$ cat config.mk
export PLATFORM = ihp-sg13g2
export DESIGN_NAME = div_unit_flat
export DESIGN_NICKNAME = d
export VERILOG_FILES = /design/src/rtl/div_unit_pkg.sv /design/src/rtl/div_unit_if.sv /design/src/rtl/div_step.sv /design/src/rtl/div_unit.sv /design/src/flat_wrapper.sv
export SDC_FILE = /design/constraint.sdc
export NUM_CORES = 1
export LEC_CHECK = 0
export BUFFER_PORTS_ARGS = -buffer_cell sg13g2_buf_2
export CORE_MARGIN = 20
export CORE_UTILIZATION = 61
export CTS_BUF_LIST = sg13g2_buf_8
export CTS_CLUSTER_DIAMETER = 80
export DETAILED_ROUTE_END_ITERATION = 10
export GPL_ROUTABILITY_DRIVEN = 0
export PLACE_DENSITY = 0.88
export SYNTH_ARGS = -nofsm -noshare
export SYNTH_HDL_FRONTEND = slang
export SYNTH_SLANG_ARGS = --single-unit
$ cat constraint.sdc
create_clock -name Clk -period 3.1 [get_ports Clk]
set_clock_uncertainty 0.05 [all_clocks]
set_input_delay 0.62 -clock Clk [delete_from_list [all_inputs] [get_ports Clk]]
set_output_delay 0.62 -clock Clk [all_outputs]
set_load 0.05 [all_outputs]
$ cat src/rtl/div_unit_pkg.sv
// Shared CPU definitions used by the divider slice.
// Latency: n/a (types and constants only).
// Backpressure: n/a.
package div_unit_pkg;

    localparam int DIV_WIDTH = 32;

    typedef enum logic [1:0] {
        IDLE = 2'd0,
        CALC = 2'd1,
        FIX  = 2'd2,
        DONE = 2'd3
    } div_state_t;

endpackage

$ cat src/rtl/div_unit_if.sv
// Control-unit <-> divider signal bundle (start, operands, results, status).
// Latency: n/a (wires only).
// Backpressure: none; the control unit waits on DivDone before issuing again.
//   master: control unit side (drives DivControl/DivA/DivB)
//   slave : divider side (drives Hi/Lo/DivBusy/DivDone/DivZero)
interface div_unit_if
    import div_unit_pkg::*;
#(
    parameter int WIDTH = DIV_WIDTH
);
    logic             DivControl;
    logic [WIDTH-1:0] DivA;
    logic [WIDTH-1:0] DivB;
    logic [WIDTH-1:0] Hi;
    logic [WIDTH-1:0] Lo;
    logic             DivBusy;
    logic             DivDone;
    logic             DivZero;

    modport master (
        output DivControl, DivA, DivB,
        input  Hi, Lo, DivBusy, DivDone, DivZero
    );

    modport slave (
        input  DivControl, DivA, DivB,
        output Hi, Lo, DivBusy, DivDone, DivZero
    );
endinterface

$ cat src/rtl/div_step.sv
// One restoring-division step: shift {rem, quo} left, trial-subtract divisor.
// Latency: combinational.
// Backpressure: n/a.
//   rem/quo/dmag in -> rem_n/quo_n out (unsigned magnitudes)
module div_step #(
    parameter int WIDTH = 32
) (
    input  logic [WIDTH-1:0] rem,
    input  logic [WIDTH-1:0] quo,
    input  logic [WIDTH-1:0] dmag,
    output logic [WIDTH-1:0] rem_n,
    output logic [WIDTH-1:0] quo_n
);
    logic [WIDTH:0] shifted;
    logic [WIDTH:0] diff;

    // rem < dmag always holds, so the shifted value needs one extra bit and a
    // successful subtract always fits back into WIDTH bits.
    assign shifted = {rem, quo[WIDTH-1]};
    assign diff    = shifted - {1'b0, dmag};

    always_comb begin
        rem_n = shifted[WIDTH-1:0];
        quo_n = {quo[WIDTH-2:0], 1'b0};
        if (!diff[WIDTH]) begin
            rem_n = diff[WIDTH-1:0];
            quo_n = {quo[WIDTH-2:0], 1'b1};
        end
    end
endmodule

$ cat src/rtl/div_unit.sv
// Multicycle signed divider (MIPS div): Lo=quotient toward zero, Hi=remainder.
// Latency: WIDTH+2 cycles start->DivDone; 1 cycle for divide-by-zero.
// Backpressure: DivControl ignored unless IDLE; no queueing.
//   Clk, Reset (async active-low), bus (slave): DivControl/DivA/DivB in,
//   Hi/Lo/DivBusy/DivDone/DivZero out, all outputs registered or state-decoded.
module div_unit
    import div_unit_pkg::*;
#(
    parameter int WIDTH = DIV_WIDTH
) (
    input  logic        Clk,
    input  logic        Reset,
    div_unit_if.slave   bus
);
    localparam int CW = $clog2(WIDTH);
    localparam logic [CW-1:0] LAST = CW'(WIDTH - 1);

    div_state_t state, state_n;

    logic [WIDTH-1:0] rem, quo, dmag;
    logic [WIDTH-1:0] rem_n, quo_n;
    logic [WIDTH-1:0] hi, lo;
    logic [CW-1:0]    cnt;
    logic             sign_a, sign_b, zero;
    logic             start;

    assign start = (state == IDLE) && bus.DivControl;

    div_step #(.WIDTH(WIDTH)) u_step (
        .rem   (rem),
        .quo   (quo),
        .dmag  (dmag),
        .rem_n (rem_n),
        .quo_n (quo_n)
    );

    always_ff @(posedge Clk or negedge Reset) begin
        if (!Reset) state <= IDLE;
        else        state <= state_n;
    end

    always_comb begin
        state_n = state;
        case (state)
            IDLE: if (bus.DivControl) state_n = (bus.DivB == '0) ? DONE : CALC;
            CALC: if (cnt == LAST)    state_n = FIX;
            FIX:                      state_n = DONE;
            DONE:                     state_n = IDLE;
            default:                  state_n = IDLE;
        endcase
    end

    always_ff @(posedge Clk or negedge Reset) begin
        if (!Reset) begin
            rem    <= '0;
            quo    <= '0;
            dmag   <= '0;
            hi     <= '0;
            lo     <= '0;
            cnt    <= '0;
            sign_a <= 1'b0;
            sign_b <= 1'b0;
            zero   <= 1'b0;
        end else begin
            if (start) begin
                if (bus.DivB == '0) begin
                    zero <= 1'b1;
                end else begin
                    // Quotient register starts as |A|; its bits shift into rem.
                    quo    <= bus.DivA[WIDTH-1] ? -bus.DivA : bus.DivA;
                    dmag   <= bus.DivB[WIDTH-1] ? -bus.DivB : bus.DivB;
                    sign_a <= bus.DivA[WIDTH-1];
                    sign_b <= bus.DivB[WIDTH-1];
                    rem    <= '0;
                    cnt    <= '0;
                    zero   <= 1'b0;
                end
            end
            if (state == CALC) begin
                rem <= rem_n;
                quo <= quo_n;
                cnt <= cnt + 1'b1;
            end
            if (state == FIX) begin
                lo <= (sign_a ^ sign_b) ? -quo : quo;
                hi <= sign_a ? -rem : rem;
            end
        end
    end

    assign bus.Hi      = hi;
    assign bus.Lo      = lo;
    assign bus.DivZero = zero;
    assign bus.DivBusy = (state == CALC) || (state == FIX);
    assign bus.DivDone = (state == DONE);
endmodule

$ cat src/flat_wrapper.sv
// flat-port wrapper written by rule: the top's interface ports become plain ports
module div_unit_flat import div_unit_pkg::*;
#(
    parameter int WIDTH = DIV_WIDTH
)
  (Clk, Reset, bus_DivControl, bus_DivA, bus_DivB, bus_Hi, bus_Lo, bus_DivBusy, bus_DivDone, bus_DivZero);
  div_unit_if #(.WIDTH(WIDTH)) bus_i ();
  input  logic Clk;
  input  logic Reset;
  input wire logic [$bits(bus_i.DivControl)-1:0] bus_DivControl;
  input wire logic [$bits(bus_i.DivA)-1:0] bus_DivA;
  input wire logic [$bits(bus_i.DivB)-1:0] bus_DivB;
  output wire logic [$bits(bus_i.Hi)-1:0] bus_Hi;
  output wire logic [$bits(bus_i.Lo)-1:0] bus_Lo;
  output wire logic [$bits(bus_i.DivBusy)-1:0] bus_DivBusy;
  output wire logic [$bits(bus_i.DivDone)-1:0] bus_DivDone;
  output wire logic [$bits(bus_i.DivZero)-1:0] bus_DivZero;
  assign bus_i.DivControl = bus_DivControl;
  assign bus_i.DivA = bus_DivA;
  assign bus_i.DivB = bus_DivB;
  assign bus_Hi = bus_i.Hi;
  assign bus_Lo = bus_i.Lo;
  assign bus_DivBusy = bus_i.DivBusy;
  assign bus_DivDone = bus_i.DivDone;
  assign bus_DivZero = bus_i.DivZero;
  div_unit #(.WIDTH(WIDTH)) u_core (.Clk(Clk), .Reset(Reset), .bus(bus_i));
endmodule
==> impl_metrics.py <==
metrics = {
    "synth": {
        "ys_seq_area_frac": 0.398,
        "syn_area_um2": 21000,
        "ys_top_cells_by_count": "o21ai_1, nand2_1, dfrbpq_1",
        "synth_area_leaders": "dfrbpq_1, o21ai_1, xnor2_1, nand2_1, nand3_1",
        "synthDistinctLibCells": 34,
        "synthCells": 1470,
        "ys_warn_count": 1,
        "syn-num-nets": 1537,
        "yosys.area.top_type": "dfrbpq_1",
        "ys.flop_type": "dfrbpq_1",
        "syn_avg_cell_area_um2": 14.3,
        "ys_ff_latch": 170,
        "yosysMostFrequentCell": "o21ai_1",
        "synth_top_area_frac": 0.398,
    },
    "clock_network": {
        "cts_setup_buffers": 0,
        "clkSinkCount": 170,
        "cts_max_level": 5,
        "clkTransAtPathRegs_ps": 30,
        "cts-resized-gates": 0,
        "cts_hold_buffers": 0,
        "clockBufferDepth": 3,
        "root_buffer": "buf_8",
        "cts_tree": "built",
        "insertion_delay_ps": 310,
        "cts_made_buffers": 49,
    },
    "worst_setup_path": {
        "cp-start-kind": "flip-flop",
        "cp_cell_sequence": "xor2_1, nor4_1, nand2_1, nor4_1, nor2_1, nand4_1, nand4_1, nand4_1, a21oi_1, xnor2_1, buf_1, buf_2, buf_1, or4_1, nand4_1",
        "r2r_start": "u_core.rem[19]",
        "cpMostUsedCell": "nand4_1",
        "cp_max_fo": 8,
        "slowest_stage": "nor4_1",
        "critPathBufInv": 3,
        "cp.arrival_ps": 2990,
        "crit_type": "reg2reg",
        "cp-startpoint": "u_core.rem[19]",
        "slowest_delay_ps": 330,
        "cp.required_ps": 3220,
        "path_delay_family": "simple AND/OR/NAND/NOR gates",
        "end_kind": "flip-flop",
    },
    "power": {
        "total_power_w": 0.0118,
        "vdd_drop_max_mv": 14.4,
        "power_density_nw_per_um2": 502,
        "p_leak_nw": 779,
    },
    "global_route": {
        "grt_max_degree": 17,
        "first_global_vias": 10700,
        "antenna_found_initial": 0,
        "grt_util_all_layers": 0.115,
        "grt_pass1_wl_um": 70200,
        "grt.overflow.total": 0,
    },
    "hold_path": {
        "hold_class": "reg2reg",
        "min-delay-start": "u_core.bus.Hi[9]",
    },
    "floorplan": {
        "die_area_um2": 50800,
        "ios": 134,
        "die_h_um": 225,
        "core_um2": 33500,
        "tapCellCount": 0,
        "rows": 48,
        "fp.dieW_um": 225,
        "initial_core_util": 0.625,
    },
    "drt": {
        "drtAntennaViolNets": 0,
        "drt-total-wl_um": 44900,
        "viasPerCell": 6.57,
        "wl_per_cell_um": 26.5,
        "vias": 11100,
        "firstDrtPassIters": 5,
        "initialDrtViolationCount": 778,
        "drc": 0,
    },
    "placement": {
        "dp_hpwl_um": 35500,
        "dp_cells": 1637,
        "place_ws_ps": 76.6,
        "io_buffers": 133,
    },
    "timing": {
        "finalHoldViolCount": 0,
        "timing.setup.tns_ps": 0,
        "fmax_ghz": 0.348,
        "holdWs_ps": 226,
        "drv_fanout": 1,
        "slew_headroom": 0.786,
        "tightest_slew_ps": 536,
        "drv_slew": 0,
        "setup_ws_ps": 228,
        "fin_crit_ps": 2870,
        "setup_viol": 0,
        "grt_setup_unrepaired": "false",
        "period_share": 0.926,
    },
    "run": {
        "cap_violations": 0,
    },
    "final_layout": {
        "fin_cells": 1696,
        "drive_above_1_share": 0.119,
        "syn2layout_area_growth_pct": 12.1,
        "finalNetCount": 1755,
        "fill_cells": 1563,
        "antenna_cells": 0,
    },
    "outcome": {
        "status": "finished with violations",
        "violations": "max-fanout violations",
    },
}
[report_power, final]
part / switching, W / internal (W)
sequential: 0.000591 / 0.00414
clock: 0.000668 / 0.00117
combinational: 0.00302 / 0.00221
total: 0.00428 / 0.00751
[placed cells by master (no fill, tap or decap), drive strengths merged, types with 35 or more instances in the layout]
master / Yosys / layout
buf: 132 / 348
o21ai: 205 / 205
nand2: 176 / 176
dfrbpq: 170 / 170
xnor2: 118 / 118
nand3: 102 / 102
inv: 75 / 85
a21oi: 61 / 61
nor2: 52 / 52
nand2b: 51 / 51
nor2b: 43 / 43
nand4: 42 / 42
xor2: 41 / 41
or4: 35 / 35
[logic make-up after synthesis]
kind of cell,synth area share
simple gates,0.265
compound gates,0.147
buf+inv,0.0740
flops,0.398
xor+xnor,0.110
mux,0.00606
[area by class of cell]
| cell class | instances | area, µm² | area share |
|---|---|---|---|
| multi-input combinational | 1093 | 11100 | 0.471 |
| sequential | 170 | 8330 | 0.354 |
| timing repair buffer | 299 | 2470 | 0.105 |
| clock buffer | 49 | 1160 | 0.0492 |
| inverter | 75 | 408 | 0.0174 |
| clock inverter | 10 | 54.4 | 0.00232 |
[metal layers]
| metal | routed length, µm | global-route usage | part of all wire | vias up |
|---|---|---|---|---|
| Metal2 | 23000 | 0.293 | 0.51 | 5034 |
| Metal4 | 3060 | 0.00947 | 0.068 | 17 |
| Metal3 | 18700 | 0.171 | 0.42 | 490 |
| Metal1 | - | - | - | 5601 |
| Metal5 | 176 | 0.000679 | 0.0039 | - |
[tightest hold or removal path: stages, from the launching register on]
cell	delay [ps]
dfrbpq_1	170
nand2_1	30
o21ai_1	40
[sequential cells by signal, summed over array words and instances (netlist names)]
name / cells
u_core.sign_a: 1
u_core.dmag: 32
u_core.bus.DivZero: 1
u_core.cnt: 5
u_core.bus.Hi: 32
u_core.sign_b: 1
u_core.quo: 32
u_core.state: 2
u_core.rem: 32
u_core.bus.Lo: 32
[per-stage QoR]
step / cell area [µm²] / util
floorplan: 21000 / -
global placement: 22300 / 0.665
detailed placement: 22300 / 0.665
CTS: 23500 / 0.701
global route: 23500 / 0.701
finish: 23500 / 0.701
[final timing paths]
kind	end	slack (ps)	cells after the start
worst max register to register	u_core.rem[23]	230	15
max in group asynchronous	u_core.rem[3]	1630	5
min in group asynchronous	u_core.rem[18]	670	2
worst min register to register	u_core.bus.Hi[9]	230	2
worst min-delay path	u_core.bus.Hi[9]	230	2
worst max-delay path	u_core.rem[23]	230	15
Note: power is estimated with default switching activity, not from simulation.
